## src/rtl/audio_pkg.sv

```systemverilog
// audio_pkg: shared constants, the sequencer state type and helper functions
// for the audio sample path (ADC reader -> sequencer -> IIR stage -> PWM DAC).
package audio_pkg;

   // Default sample width of the audio path, in bits.
   localparam int AUDIO_N = 10;

   // Sequencer states. The encoding is fixed so it reads cleanly on a debug port.
   typedef enum logic [1:0] {
      IDLE   = 2'd0,
      FILT   = 2'd1,
      COMMIT = 2'd2
   } seq_state_t;

   // Midscale of an n-bit offset-binary word, which represents silence.
   function automatic int midscale(input int n);
      return 1 << (n - 1);
   endfunction

   // Clock cycles per sample period. The division truncates toward zero.
   function automatic int div_calc(input int clk_hz, input int fs_hz);
      return clk_hz / fs_hz;
   endfunction

endpackage

```

## src/rtl/audio_sample_seq_fs_tick_gen.sv

```systemverilog
// fs_tick_gen: free-running modulo-DIV counter that emits a one-cycle tick
// on the last count of each period. It is generic, so any block that needs a
// slow periodic strobe (sample rate, pot scanning) can instantiate it.
module fs_tick_gen #(
   parameter int DIV = 4
) (
   input  logic clk,
   input  logic reset,
   output logic tick
);

   localparam int            CW   = (DIV > 1) ? $clog2(DIV) : 1;
   localparam logic [CW-1:0] LAST = CW'(DIV - 1);

   logic [CW-1:0] r_cnt;

   // Count 0..DIV-1 and wrap; runs regardless of what the consumer is doing.
   always_ff @(posedge clk) begin
      if (reset) begin
         r_cnt <= '0;
      end else if (r_cnt == LAST) begin
         r_cnt <= '0;
      end else begin
         r_cnt <= r_cnt + 1'b1;
      end
   end

   assign tick = (r_cnt == LAST);

endmodule

```

## src/rtl/audio_sample_seq.sv

```systemverilog
// audio_sample_seq: sample-rate sequencer between the ADC reader and the
// first-order IIR stage. It generates the fs strobe, keeps the x[n], x[n-1]
// and y[n-1] history, launches one filter evaluation per sample and commits
// the result to the PWM DAC input.
// Optional build macro AUDIO_SAMPLE_SEQ_MUTE_EN adds a mute input that forces
// the DAC to midscale while the filter history keeps updating.
//
// Filter handshake: filt_start is a one-cycle pulse meaning x_n/x_n1/y_n1 are
// valid and stay stable until the commit. The filter answers with filt_done
// (level or pulse) together with filt_y. filt_done is only honoured in the
// cycles after the filt_start pulse, so a level left high from the previous
// evaluation cannot be mistaken for a new answer. If no answer comes within
// TIMEOUT cycles, the previous y_n1 is committed again and timeout sticks.
module audio_sample_seq
   import audio_pkg::*;
#(
   parameter int N       = AUDIO_N,
   parameter int CLK_HZ  = 50000000,
   parameter int FS_HZ   = 48000,
   parameter int TIMEOUT = 64
) (
   input  logic         clk,
   input  logic         reset,
   input  logic         adc_valid,
   input  logic [N-1:0] adc_data,
   input  logic         filt_done,
   input  logic [N-1:0] filt_y,
`ifdef AUDIO_SAMPLE_SEQ_MUTE_EN
   input  logic         mute,
`endif
   output logic         fs_tick,
   output logic [N-1:0] x_n,
   output logic [N-1:0] x_n1,
   output logic [N-1:0] y_n1,
   output logic         filt_start,
   output logic [N-1:0] dac_val,
   output logic         dac_update,
   output logic         overrun,
   output logic         timeout,
   output logic         stale,
   output seq_state_t   dbg_state
);

   localparam int            DIV       = div_calc(CLK_HZ, FS_HZ);
   localparam logic [N-1:0]  MID       = N'(midscale(N));
   localparam int            TW        = $clog2(TIMEOUT + 1);
   localparam logic [TW-1:0] LAST_WAIT = TW'(TIMEOUT - 1);

   seq_state_t    r_state;
   seq_state_t    w_next;
   logic          w_tick;
   logic          w_tick_take;
   logic          w_done_seen;
   logic          w_expired;
   logic          w_commit;
   logic [N-1:0]  w_sample;
   logic [N-1:0]  w_result;
   logic [N-1:0]  w_dac_next;
   logic          r_first;
   logic [TW-1:0] r_wait;
   logic [N-1:0]  r_hold;
   logic          r_fresh;
   logic [N-1:0]  r_x_n;
   logic [N-1:0]  r_x_n1;
   logic [N-1:0]  r_y_n1;
   logic [N-1:0]  r_dac;
   logic          r_stale;
   logic          r_overrun;
   logic          r_timeout;

   fs_tick_gen #(
      .DIV   (DIV)
   ) u_fs_tick (
      .clk   (clk),
      .reset (reset),
      .tick  (w_tick)
   );

   // A tick is only consumed in IDLE; anywhere else it is dropped as an overrun.
   assign w_tick_take = w_tick && (r_state == IDLE);
   // A word arriving in the tick cycle itself is used directly instead of the older hold value.
   assign w_sample    = adc_valid ? adc_data : r_hold;
   assign w_done_seen = (r_state == FILT) && !r_first && filt_done;
   assign w_expired   = (r_state == FILT) && !r_first && !filt_done && (r_wait == LAST_WAIT);
   assign w_commit    = w_done_seen || w_expired;
   assign w_result    = w_done_seen ? filt_y : r_y_n1;

`ifdef AUDIO_SAMPLE_SEQ_MUTE_EN
   assign w_dac_next  = mute ? MID : w_result;
`else
   assign w_dac_next  = w_result;
`endif

   // State register.
   always_ff @(posedge clk) begin
      if (reset) begin
         r_state <= IDLE;
      end else begin
         r_state <= w_next;
      end
   end

   // Next-state logic: IDLE -> FILT on a tick, FILT -> COMMIT on answer or expiry, COMMIT -> IDLE.
   always_comb begin
      w_next = r_state;
      case (r_state)
         IDLE:    if (w_tick)   w_next = FILT;
         FILT:    if (w_commit) w_next = COMMIT;
         COMMIT:  w_next = IDLE;
         default: w_next = IDLE;
      endcase
   end

   // Control outputs decoded from the state and the first-cycle-of-FILT flag.
   always_comb begin
      filt_start = (r_state == FILT) && r_first;
      dac_update = (r_state == COMMIT);
      dbg_state  = r_state;
   end

   // Sample history, ADC hold register and sticky status flags.
   // y_n1/dac_val load on entry to COMMIT so dac_val already shows the new value while dac_update is high.
   always_ff @(posedge clk) begin
      if (reset) begin
         r_first   <= 1'b0;
         r_wait    <= '0;
         r_hold    <= MID;
         r_fresh   <= 1'b0;
         r_x_n     <= MID;
         r_x_n1    <= MID;
         r_y_n1    <= MID;
         r_dac     <= MID;
         r_stale   <= 1'b0;
         r_overrun <= 1'b0;
         r_timeout <= 1'b0;
      end else begin
         r_first <= w_tick_take;
         r_stale <= w_tick_take && !r_fresh && !adc_valid;

         if (adc_valid) begin
            r_hold  <= adc_data;
            r_fresh <= 1'b1;
         end
         if (w_tick_take) begin
            r_fresh <= 1'b0;
            r_x_n   <= w_sample;
            r_x_n1  <= r_x_n;
         end

         if (w_tick && (r_state != IDLE)) begin
            r_overrun <= 1'b1;
         end

         if ((r_state != FILT) || r_first) begin
            r_wait <= '0;
         end else begin
            r_wait <= r_wait + 1'b1;
         end

         if (w_expired) begin
            r_timeout <= 1'b1;
         end
         if (w_commit) begin
            r_y_n1 <= w_result;
            r_dac  <= w_dac_next;
         end
      end
   end

   assign fs_tick = w_tick;
   assign x_n     = r_x_n;
   assign x_n1    = r_x_n1;
   assign y_n1    = r_y_n1;
   assign dac_val = r_dac;
   assign stale   = r_stale;
   assign overrun = r_overrun;
   assign timeout = r_timeout;

endmodule

```

## config.mk

```make
export PLATFORM = ihp-sg13g2
export DESIGN_NAME = audio_sample_seq
export DESIGN_NICKNAME = d
export VERILOG_FILES = /design/src/rtl/audio_pkg.sv /design/src/rtl/audio_sample_seq_fs_tick_gen.sv /design/src/rtl/audio_sample_seq.sv
export SDC_FILE = /design/constraint.sdc
export NUM_CORES = 1
export LEC_CHECK = 0
export BUFFER_PORTS_ARGS = -buffer_cell sg13g2_buf_2
export CAP_MARGIN = 10
export CORE_MARGIN = 20
export CORE_UTILIZATION = 35
export DETAILED_ROUTE_END_ITERATION = 7
export GPL_TIMING_DRIVEN = 0
export MAX_ROUTING_LAYER = Metal4
export PLACE_DENSITY = 0.62
export REMOVE_ABC_BUFFERS = 1
export SLEW_MARGIN = 20
export SYNTH_ARGS = -nofsm -noshare
export SYNTH_HDL_FRONTEND = slang
export SYNTH_SLANG_ARGS = --single-unit
```

## constraint.sdc

```tcl
create_clock -name clk -period 1.2 [get_ports clk]
set_clock_uncertainty 0.15 [all_clocks]
set_input_delay 0.12 -clock clk [delete_from_list [all_inputs] [get_ports clk]]
set_output_delay 0.12 -clock clk [all_outputs]
set_load 0.02 [all_outputs]
```

---- After elaboration in Yosys (flattened, before gate mapping) ----
Cells that the tools add are included.
word-level totals
  register bits after elaboration ......... 65
  bits in latches ......................... 0
  RAM bits ................................ 0
  bits in read-only memories .............. 0
  input port bits ......................... 24
  output and inout bits ................... 48
  logic and storage cells ................. 48
  memories kept ........................... 0
cells by class
  $add $sub $neg .......................... 2
  multiply operators ...................... 0
  div/mod/pow operators ................... 0
  order comparisons ....................... 0
  eq/ne operators ......................... 7
  shifts and indexed selects .............. 0
  mux-type cells .......................... 5
  bitwise operators ....................... 0
  reduce and logical (&&, ||, !) cells .... 22
operator list
  cell                                                                     count
  10-bit two-way mux                                                       2
  11-bit by 1-bit adder with 11-bit output, second input constant          1
  11-bit == test, second input constant                                    1
  1-bit logical AND                                                        9
  7-bit by 1-bit adder with 7-bit output, second input constant            1
  7-bit by 6-bit == test with 1-bit output, second input constant          1
  2-bit OR reduction                                                       3
  1-bit logical NOT                                                        4
  2-bit two-way mux                                                        2
  2-bit inequality test, second input constant                             2
  2-bit one-hot mux with 2 select lines                                    1
  2-bit AND reduction                                                      2
  2-bit by 1-bit == test with 1-bit output, second input constant          1
  2-bit == test, second input constant                                     1
  2-bit logical NOT                                                        1
  1-bit logical OR                                                         2
  2-bit by 1-bit inequality test with 1-bit output, second input constant  1
  2-bit nonzero test                                                       1

---- Depth between registers and ports, before layout ----
Gate-level depths: netlist of the first run.
  depth after elaboration ................. 7
  gate-level depth with buffers ........... 6
  mapped depth without buffers ............ 4

---- Hierarchy ----
Synthesis of the first run repeated with hierarchy kept, for this count alone.
second synthesis, totals
  cells, all modules ...................... 300
  area, all modules ....................... 5443.2 um2
by module, submodules not included
  module            instances  cells each  area each (um2)  sequential area each (um2)
  audio_sample_seq  1          243         4427.1           2645.4
  fs_tick_gen       1          57          1016.1           538.9

---- Worst setup path before layout of the first run ----
Ideal clock, no wire load.
  path kind ............................... register -> register
  start point ............................. register u_fs_tick.r_cnt[7]
  end point ............................... register r_x_n[0], in the netlist x_n[0]
  setup time .............................. 0.122 ns
  data arrival time ....................... 0.937 ns
  setup slack ............................. -0.008 ns
  stages on the path, launching flop included .. 7
  buffers on the path ..................... 2
  cells stage by stage .................... dfrbpq_1 -> or3_1 -> nor4_2 -> and3_1 -> buf_2 -> buf_8 -> o21ai_1
on the way
  word-level cells in the longest chain between the ends .. 2
RTL lines
  what                    RTL line                            RTL
  from (decl)             audio_sample_seq_fs_tick_gen.sv:15  logic [CW-1:0] r_cnt;
  from (signal assigned)  audio_sample_seq_fs_tick_gen.sv:24  r_cnt <= r_cnt + 1'b1;
  11-bit == test          audio_sample_seq_fs_tick_gen.sv:28  assign tick = (r_cnt == LAST);
  1-bit logical AND       audio_sample_seq.sv:80              assign w_tick_take = w_tick && (r_state == IDLE);
  to (signal assigned)    audio_sample_seq.sv:146             r_x_n <= w_sample;
  to (decl)               audio_sample_seq.sv:63              logic [N-1:0] r_x_n;
Every way passes these cells.
A chain may end at the register's enable or synchronous reset.

---- Worst setup path after layout of the first run ----
  start point ............................. register u_fs_tick.r_cnt[7]
  end point ............................... output port fs_tick
on the way
  word-level cells in the longest chain between the ends .. 1
RTL lines
  what            RTL line                            RTL
  11-bit == test  audio_sample_seq_fs_tick_gen.sv:28
  to (decl)       audio_sample_seq.sv:31              output logic fs_tick,
Every way passes these cells.

==> results of run 1 <==
## what timing repair did
action / 4_1_cts / 5_1_grt
hold endpoints to repair: 35 / 0
setup buffers: 13 / 5
resized for setup: 42 / 12
endpoints found under the setup margin: 41 / 41
hold buffers: 28 / 0
pin swaps: 3 / 3
## state kept, by name (all words and copies together), names as in the netlist
| register | flops |
|---|---|
| stale | 1 |
| r_hold | 10 |
| r_wait | 7 |
| overrun | 1 |
| x_n | 10 |
| timeout | 1 |
| r_first | 1 |
| x_n1 | 10 |
| u_fs_tick.r_cnt | 11 |
| r_fresh | 1 |
| dac_val | 10 |
| dbg_state | 2 |
## worst max-delay path: cells and delay by family (launching register included)
| kind | cells | cell delay, ns |
|---|---|---|
| buffers and inverters | 3 | 0.27 |
| DFF | 1 | 0.18 |
| and+or+nand+nor | 3 | 0.34 |
## metal layers
| metal | global-route usage | share of wire | vias up |
|---|---|---|---|
| Metal5 | - | 0 | - |
| Metal4 | 0 | 0.012 | 0 |
| Metal3 | 0.0799 | 0.42 | 25 |
| Metal2 | 0.149 | 0.57 | 1071 |
| Metal1 | - | - | 1371 |
## cell usage after synthesis, drive strengths merged, types with 2 or more instances
cell type   n  area share
xnor2      10       0.027
nand3       7       0.012
nor2       26       0.035
nor2b      10       0.017
a21o        2      0.0047
nor3        6       0.011
or2         4      0.0067
a21oi      12       0.020
or3         2      0.0047
nand2b     29       0.049
nand4      20       0.040
nand2      13       0.018
buf        26       0.039
xor2        5       0.013
and2        2      0.0034
dfrbpq     65        0.59
mux2       12       0.040
inv         9      0.0091
and3        2      0.0047
nor4        2      0.0081
o21ai      21       0.035
## cell families (layout without fill, tap and decap cells)
kind of cell    after synthesis  in the layout  synth area share
simple gates                125            125             0.215
other cells                   1             65           0.00135
mux                          12             12            0.0405
flops                        65             65             0.592
buf+inv                      35            184            0.0479
xor+xnor                     15             15            0.0405
compound gates               36             36            0.0624
## worst paths after layout
| path | startpoint | end | slack, ns | cells after the start |
|---|---|---|---|---|
| worst min-delay path | reset | x_n1[5]$_SDFFE_PP0P_ | 0.02 | 4 |
| worst max register to register | u_fs_tick.r_cnt[7]$_SDFF_PP0_ | x_n1[2]$_SDFFE_PP0P_ | -0.20 | 9 |
| worst min register to register | x_n1[5]$_SDFFE_PP0P_ | x_n1[5]$_SDFFE_PP0P_ | 0.15 | 2 |
| worst max-delay path | u_fs_tick.r_cnt[7]$_SDFF_PP0_ | fs_tick | -0.20 | 6 |
## per-stage QoR
step | total power [mW] | area, sq um | hold WS (ns)
2_1_floorplan | 3.06 | 5630 | 0.0227
5_1_grt | 5.00 | 7790 | 0.00458
3_5_place_dp | 3.12 | 6470 | 0.141
3_3_place_gp | 3.11 | 6280 | 0.134
6_report | 4.85 | 7790 | 0.0162
4_1_cts | 4.88 | 7710 | 0.0000770
## where the power goes
part	total [mW]	switching, mW	internal, mW
combinational	0.201	0.0812	0.120
sequential	2.96	0.0119	2.95
clock	1.69	0.647	1.04
total	4.85	0.740	4.11
## layout make-up
class,count,area [sq um]
Tie cell,65,472
Clock inverter,15,81.6
Inverter,9,49.0
Multi-Input combinational cell,188,1940
Clock buffer,17,392
Sequential cell,65,3200
Timing Repair Buffer,143,1660
Fill cell,809,7130
==> impl_metrics.toml, run 1 <==
[synthesis]
synth_seq_cells = 65
synthesis.area_sq_um = 5380
synth_cells = 289
avgSynthCellArea_sq_um = 18.6
synthFlopType = "dfrbpq_1"
ys_warn_count = 1
yosysSeqAreaShare = 0.592
ys_types = 28

[timing]
setup_violations = 35
finalMaxSlewViolations = 0
finalCritPeriodShare = 1.17
finalCriticalPeriod_ns = 1.40
drv_fanout = 1
setup_tns_ns = -5.28
worst_pin_slew_ns = 0.274
final-hold-violation-count = 0
slew_headroom = 0.891
grt_setup_unrepaired = "yes"
fmax_ghz = 0.712
layout_setup_ws_ns = -0.204

[route]
metal4_length_um = 125
dr_wl_metal3_um = 4500
viasPerCell = 4.91
wl_metal2_um = 6120
ant_nets = 0
drc = 0
wl_per_cell_um = 21.4
wl_um = 10700
drt_iter0_drc = 113
vias = 2467
firstDrtPassIters = 4

[global_route]
grt_start_max_net_pins = 17
track_usage = 0.0765
globalRoute.totalOverflow = 0
antenna_found_initial = 0
grt_pass1_wl_um = 16400
grt_pass1_vias = 2549

[outcome]
status = "finished, violations left"
violations = "max-fanout violations, negative setup slack"

[power]
power.leakage_nw = 504
peakVddDrop_mv = 8.66
p_per_area_nw_per_um2 = 622

[placed_design]
io_buffers = 71
dp.cells = 425
gp_congestion = 0.613
hpwl_um = 7810
pre_cts_slack_ns = -0.545

[clock_network]
cts_root_buf = "buf_4"
htree_num_levels = 4
clockBufferDepth = 2
cts_inserted_buffers = 17
cts_num_sinks = 65
path_clk_slew_ns = 0.03
cts_tree = "done"
clkLatencyLatePin_ns = 0.33

[critical_path]
crit_fanout = 2
cp-start-kind = "flip-flop"
critPathKind = "reg2out"
slowest_stage = "dfrbpq_2"
arrival_ns = 1.13
cp_cell_sequence = "or3_1 > nor4_2 > buf_2 > buf_8 > and2_1 > buf_8"
cpPeakStageDelay_ns = 0.18
worstPathRequired_ns = 0.93
crit_top_cell = "buf_8"
cp-end-kind = "output pin"

[job]
drv_cap = 0

[finish]
final_nets = 513
final_util = 0.522
syn_to_final_growth_pct = 44.9
mostFrequentLayoutCell = "buf_2"
drive_gt1_frac = 0.251
antenna_cells = 0
stdcell_count = 502
final_cell_mix = "buf_2, tiehi, dfrbpq_1"

[floorplanning]
tapcell.inserted = 0
pin_count = 72
die_y_um = 164
die_area_sq_um = 26900
core_sq_um = 14900
initial_utilization = 0.360
chipWidth_um = 164
rows = 32

[min_path]
hold_path.class = "in2reg"
Note: power is estimated with default switching activity, not from simulation.
==> inputs of run 2 (changes only) <==
- TNS_END_PERCENT: default -> 20
==> run 2 against run 1 <==
The run still ends with max-fanout violations, negative setup slack unresolved. Sequential power about the same. Critical path depth unchanged. Global-route usage down 0.073 points. Die area unchanged. Count of clock-buffer cells in the layout unchanged. Largest power group unchanged.
==> impl_metrics.toml, run 2 (synthesis gave the netlist of run 1 again) <==
[power]
power.leakage_nw = 507
power.total_mw = 4.85
p_int_mw = 4.11
peakVddDrop_mv = 7.28
netSwitchingPower_uw = 738
switching_share = 0.152
seq_power_share = 0.611
clockPowerShare = 0.348
p_per_area_nw_per_um2 = 627
power_frac_comb = 0.041

[critical_path]
startpoint = "u_fs_tick.r_cnt[8]$_SDFF_PP0_"
worstPathRequired_ns = 0.93
arrival_ns = 1.16
cp-end-kind = "output pin"
critPathKind = "reg2out"
cp-start-kind = "flip-flop"
r2r_start = "u_fs_tick.r_cnt[8]$_SDFF_PP0_"
crit_fanout = 2

[outcome]
status = "finished, violations left"
violations = "max-fanout violations, negative setup slack"

[floorplanning]
core_sq_um = 14900
rows = 32
chipWidth_um = 164
die_y_um = 164
die_area_sq_um = 26900
initial_utilization = 0.360
tapcell.inserted = 0
pin_count = 72

[global_route]
grt_start_max_net_pins = 17
track_usage = 0.0758
grt_pass1_vias = 2529
globalRoute.totalOverflow = 0
antenna_found_initial = 0
grt_pass1_wl_um = 16200

[timing]
grt_setup_unrepaired = "yes"
setup_violations = 36
slew_headroom = 0.892
drv_fanout = 1
finalMaxSlewViolations = 0
finalCriticalPeriod_ns = 1.43
fmax_ghz = 0.701
finalCritPeriodShare = 1.19
worst_pin_slew_ns = 0.271
final-hold-violation-count = 0
layout_setup_ws_ns = -0.226

[placed_design]
pre_cts_slack_ns = -0.545
dp.cells = 425
hpwl_um = 7810
placed_area_sq_um = 6470
io_buffers = 71
gp_congestion = 0.613

[finish]
final_util = 0.518
antenna_cells = 0
top_register = "u_fs_tick.r_cnt"
final_nets = 507
mostFrequentLayoutCell = "buf_2"
final_cell_mix = "buf_2, tiehi, dfrbpq_1"
drive_gt1_frac = 0.246
syn_to_final_growth_pct = 43.8
final_area_sq_um = 7730
largest_reg_flops = 11
stdcell_count = 496

[route]
vias = 2429
ant_nets = 0
viasPerCell = 4.90
drt_iter0_drc = 102
wl_um = 10600
wl_per_cell_um = 21.4
firstDrtPassIters = 4
drc = 0

[clock_network]
clockBufferDepth = 2
cts_inserted_buffers = 17
cts_num_sinks = 65
clkLatencyLatePin_ns = 0.33
cts_tree = "done"
path_clk_slew_ns = 0.03
cts_root_buf = "buf_4"
htree_num_levels = 4

[job]
drv_cap = 0

[min_path]
hold_path.class = "in2reg"
worstHoldStart = "reset"
run 2: changes by cell type in the layout (fill, tap and decap cells not counted), sizes merged:
cell and change:
buf -4, dlygate4sd3 -2
run 2: area by class of cell:
| class | count | area, sq um |
|---|---|---|
| tie cells | 65 | 472 |
| multi-input cells | 188 | 1930 |
| flip-flops and latches | 65 | 3200 |
| clock inverters | 15 | 81.6 |
| repair buffers | 137 | 1610 |
| clock buffers | 17 | 392 |
| inverters | 9 | 49.0 |
| fillers | 815 | 7190 |
run 2: metrics by stage:
stage,hold WS [ns],setup TNS (ns)
after floorplan,0.0227,-13.07
after global placement,0.134,-32.42
after detailed placement,0.141,-12.70
after CTS,0.000501,-5.71
after global routing,0.0161,-6.17
final,0.0176,-4.25
run 2: metal layers:
metal | up-vias | global-route usage | routed length (um)
Metal5 | - | - | 0
Metal4 | 0 | 0 | 102
Metal3 | 24 | 0.0797 | 4450
Metal2 | 1046 | 0.147 | 6060
Metal1 | 1359 | - | -
run 2: power by group through the flow:
stage | registers (mW) | logic (mW) | clock network [mW]
floorplan | 2.98 | 0.0770 | 0
global placement | 2.98 | 0.129 | 0
detailed placement | 2.99 | 0.136 | 0
CTS | 2.96 | 0.195 | 1.73
global route | 2.96 | 0.219 | 1.81
finish | 2.96 | 0.200 | 1.69
run 2: critical path, stage by stage, from the launching register on:
cell      delay [ns]
dfrbpq_2        0.19
or3_1           0.15
nor4_2          0.10
buf_2           0.13
buf_8           0.08
and2_1          0.10
buf_8           0.08
run 2: final timing paths:
path / to / slack [ns] / cells past startpoint
max: fs_tick / -0.23 / 6
min: x_n[3]$_SDFFE_PP0P_ / 0.02 / 4
min reg2reg: overrun$_SDFFE_PP0P_ / 0.15 / 2
max reg2reg: x_n[0]$_SDFFE_PP0P_ / -0.17 / 9
run 2: repair_timing:
action	4_1_cts	5_1_grt
endpoints found under the setup margin	41	56
pin swaps	13	11
setup buffers	9	4
hold endpoints to repair	34	0
hold buffers	26	0
resized for setup	34	18
==> inputs of run 3 (changes only) <==
- ABC_AREA: default -> 1
- PLACE_DENSITY: 0.62 -> 0.63
==> run 3 against run 2 <==
The run still ends with max-fanout violations, negative setup slack unresolved. Cell count up 1.0%. Wire length shrank 8.4%. Maximum frequency increased by 7.9%. Flip-flop and latch count unchanged. Area after synthesis decreased by 3.0%. Worst hold slack improved by 0.044 ns. Worst setup slack better by 0.10 ns. Die area shrank 2.3%. Critical path type unchanged. Highest routed layer unchanged.
==> impl_metrics.toml, run 3 <==
[synthesis]
yosys-top-cells-count = "dfrbpq_1, inv_1, o21ai_1, nor2_1"
synth_most_common_cell = "dfrbpq_1"
ys_types = 26
synthesis.area_sq_um = 5210
synth_cells = 305
ys_warn_count = 1
avgSynthCellArea_sq_um = 17.1
synth_seq_cells = 65
ys_top_cells_by_area = "dfrbpq_1, o21ai_1, nor2_1, inv_1, nor3_1"
yosysTopAreaCellShare = 0.611
synthFlopType = "dfrbpq_1"
yosysSeqAreaShare = 0.611
synth_top_area_cell = "dfrbpq_1"

[route]
wl_per_cell_um = 19.4
wl_um = 9720
firstDrtPassIters = 4
metal4_length_um = 106
vias = 2316
drc = 0
wl_metal2_um = 5390
viasPerCell = 4.62
ant_nets = 0
drt_iter0_drc = 71
dr_wl_metal3_um = 4230

[finish]
drive_gt1_frac = 0.309
seqCellArea_sq_um = 3190
syn_to_final_growth_pct = 43.7
top_register = "u_fs_tick.r_cnt"
final_nets = 512
largest_reg_flops = 11
mostFrequentLayoutCell = "buf_2"
final_cell_mix = "buf_2, tiehi, dfrbpq_1"
multi_input_area_sq_um = 1620
final_area_sq_um = 7490
fillers = 788
antenna_cells = 0

[timing]
slew_headroom = 0.925
setup_violations = 28
grt_setup_unrepaired = "yes"
fmax_ghz = 0.756
worst_hold_slack_ns = 0.0614
finalCritPeriodShare = 1.10
final-hold-violation-count = 0
finalMaxSlewViolations = 0
worst_pin_slew_ns = 0.188
finalCriticalPeriod_ns = 1.32
drv_fanout = 1
layout_setup_ws_ns = -0.122

[floorplanning]
chipWidth_um = 162
initial_utilization = 0.366
die_y_um = 162
tapcell.inserted = 0
core_sq_um = 14200
die_area_sq_um = 26300
pin_count = 72
rows = 31

[outcome]
violations = "max-fanout violations, negative setup slack"
status = "finished, violations left"

[global_route]
grt_pass1_vias = 2427
grt_pass1_wl_um = 15300
globalRoute.totalOverflow = 0
grt_start_max_net_pins = 17
antenna_found_initial = 0
track_usage = 0.0720

[power]
power.leakage_nw = 474
p_per_area_nw_per_um2 = 645
peakVddDrop_mv = 10.4

[placed_design]
io_buffers = 71
hpwl_um = 7110
placed_area_sq_um = 6270
gp_congestion = 0.724

[critical_path]
cpPeakStageDelay_ns = 0.19
cp-start-kind = "flip-flop"
crit_fanout = 2
cp-end-kind = "output pin"
cp_cell_sequence = "nor2_2 > nand3_1 > nor4_2 > and2_2 > buf_2"
worstPathRequired_ns = 0.93
critPathKind = "reg2out"
arrival_ns = 1.05
slowest_stage = "dfrbpq_2"

[min_path]
hold_path.class = "in2reg"

[job]
drv_cap = 0

[clock_network]
cts_num_sinks = 65
htree_num_levels = 4
cts_tree = "done"
path_clk_slew_ns = 0.03
cts_inserted_buffers = 17
clockBufferDepth = 2
clkLatencyLatePin_ns = 0.33
cts_root_buf = "buf_4"
## run 3: kinds of logic after synthesis
group,after synthesis,synth area share
and+or+nand+nor,119,0.210
buffers and inverters,69,0.0891
DFF,65,0.611
AOI/OAI and AO/OA,51,0.0887
other,1,0.00139
## run 3: power by group
part	switching [mW]	total (mW)	internal (mW)
Sequential	0.00762	2.96	2.95
Clock	0.630	1.67	1.04
Combinational	0.0925	0.209	0.116
## run 3: timing repair
action,CTS,global route
endpoints found under the setup margin,51,56
hold buffers,24,0
setup buffers,6,3
pin swaps,2,3
hold endpoints to repair,34,0
gates resized for setup,36,22
## run 3: worst paths after layout
check | from | to | slack, ns | cells past startpoint
max | u_fs_tick.r_cnt[1]$_SDFF_PP0_ | fs_tick | -0.12 | 5
min | adc_valid | r_hold[4]$_SDFF_PP0_ | 0.06 | 6
max reg2reg | u_fs_tick.r_cnt[1]$_SDFF_PP0_ | x_n1[9]$_SDFFE_PP1P_ | -0.11 | 9
min reg2reg | u_fs_tick.r_cnt[0]$_SDFF_PP0_ | u_fs_tick.r_cnt[0]$_SDFF_PP0_ | 0.11 | 1
## run 3: per-layer routing
metal,global-route usage,vias up,share of wire
Metal1,-,1323,-
Metal4,0,0,0.011
Metal2,0.130,979,0.55
Metal5,-,-,0
Metal3,0.0827,14,0.43
## run 3: worst max-delay path, delay by kind of cell, from the launching register on
kind / cells / cell delay, ns
AND/OR/NAND/NOR: 4 / 0.43
flip-flops: 1 / 0.19
buffers and inverters: 1 / 0.10
## run 3: cell type report
| type | count | share of cell area |
|---|---|---|
| Sequential cell | 65 | 0.426 |
| Multi-Input combinational cell | 170 | 0.216 |
| Timing Repair Buffer | 121 | 0.194 |
| Tie cell | 65 | 0.0630 |
| Clock buffer | 17 | 0.0523 |
| Inverter | 48 | 0.0373 |
| Clock inverter | 15 | 0.0109 |
## run 3: per-stage QoR
stage | TNS (ns) | worst slack, ns | total power [mW] | utilization | instances
floorplan | -6.76 | -0.267 | 3.07 | - | 348
finish | -2.45 | -0.122 | 4.84 | 0.527 | 501
global route | -5.69 | -0.225 | 5.00 | 0.527 | 501
detailed placement | -12.62 | -0.581 | 3.12 | 0.440 | 437
CTS | -4.36 | -0.132 | 4.88 | 0.514 | 498
global placement | -18.13 | -0.676 | 3.11 | 0.431 | 419
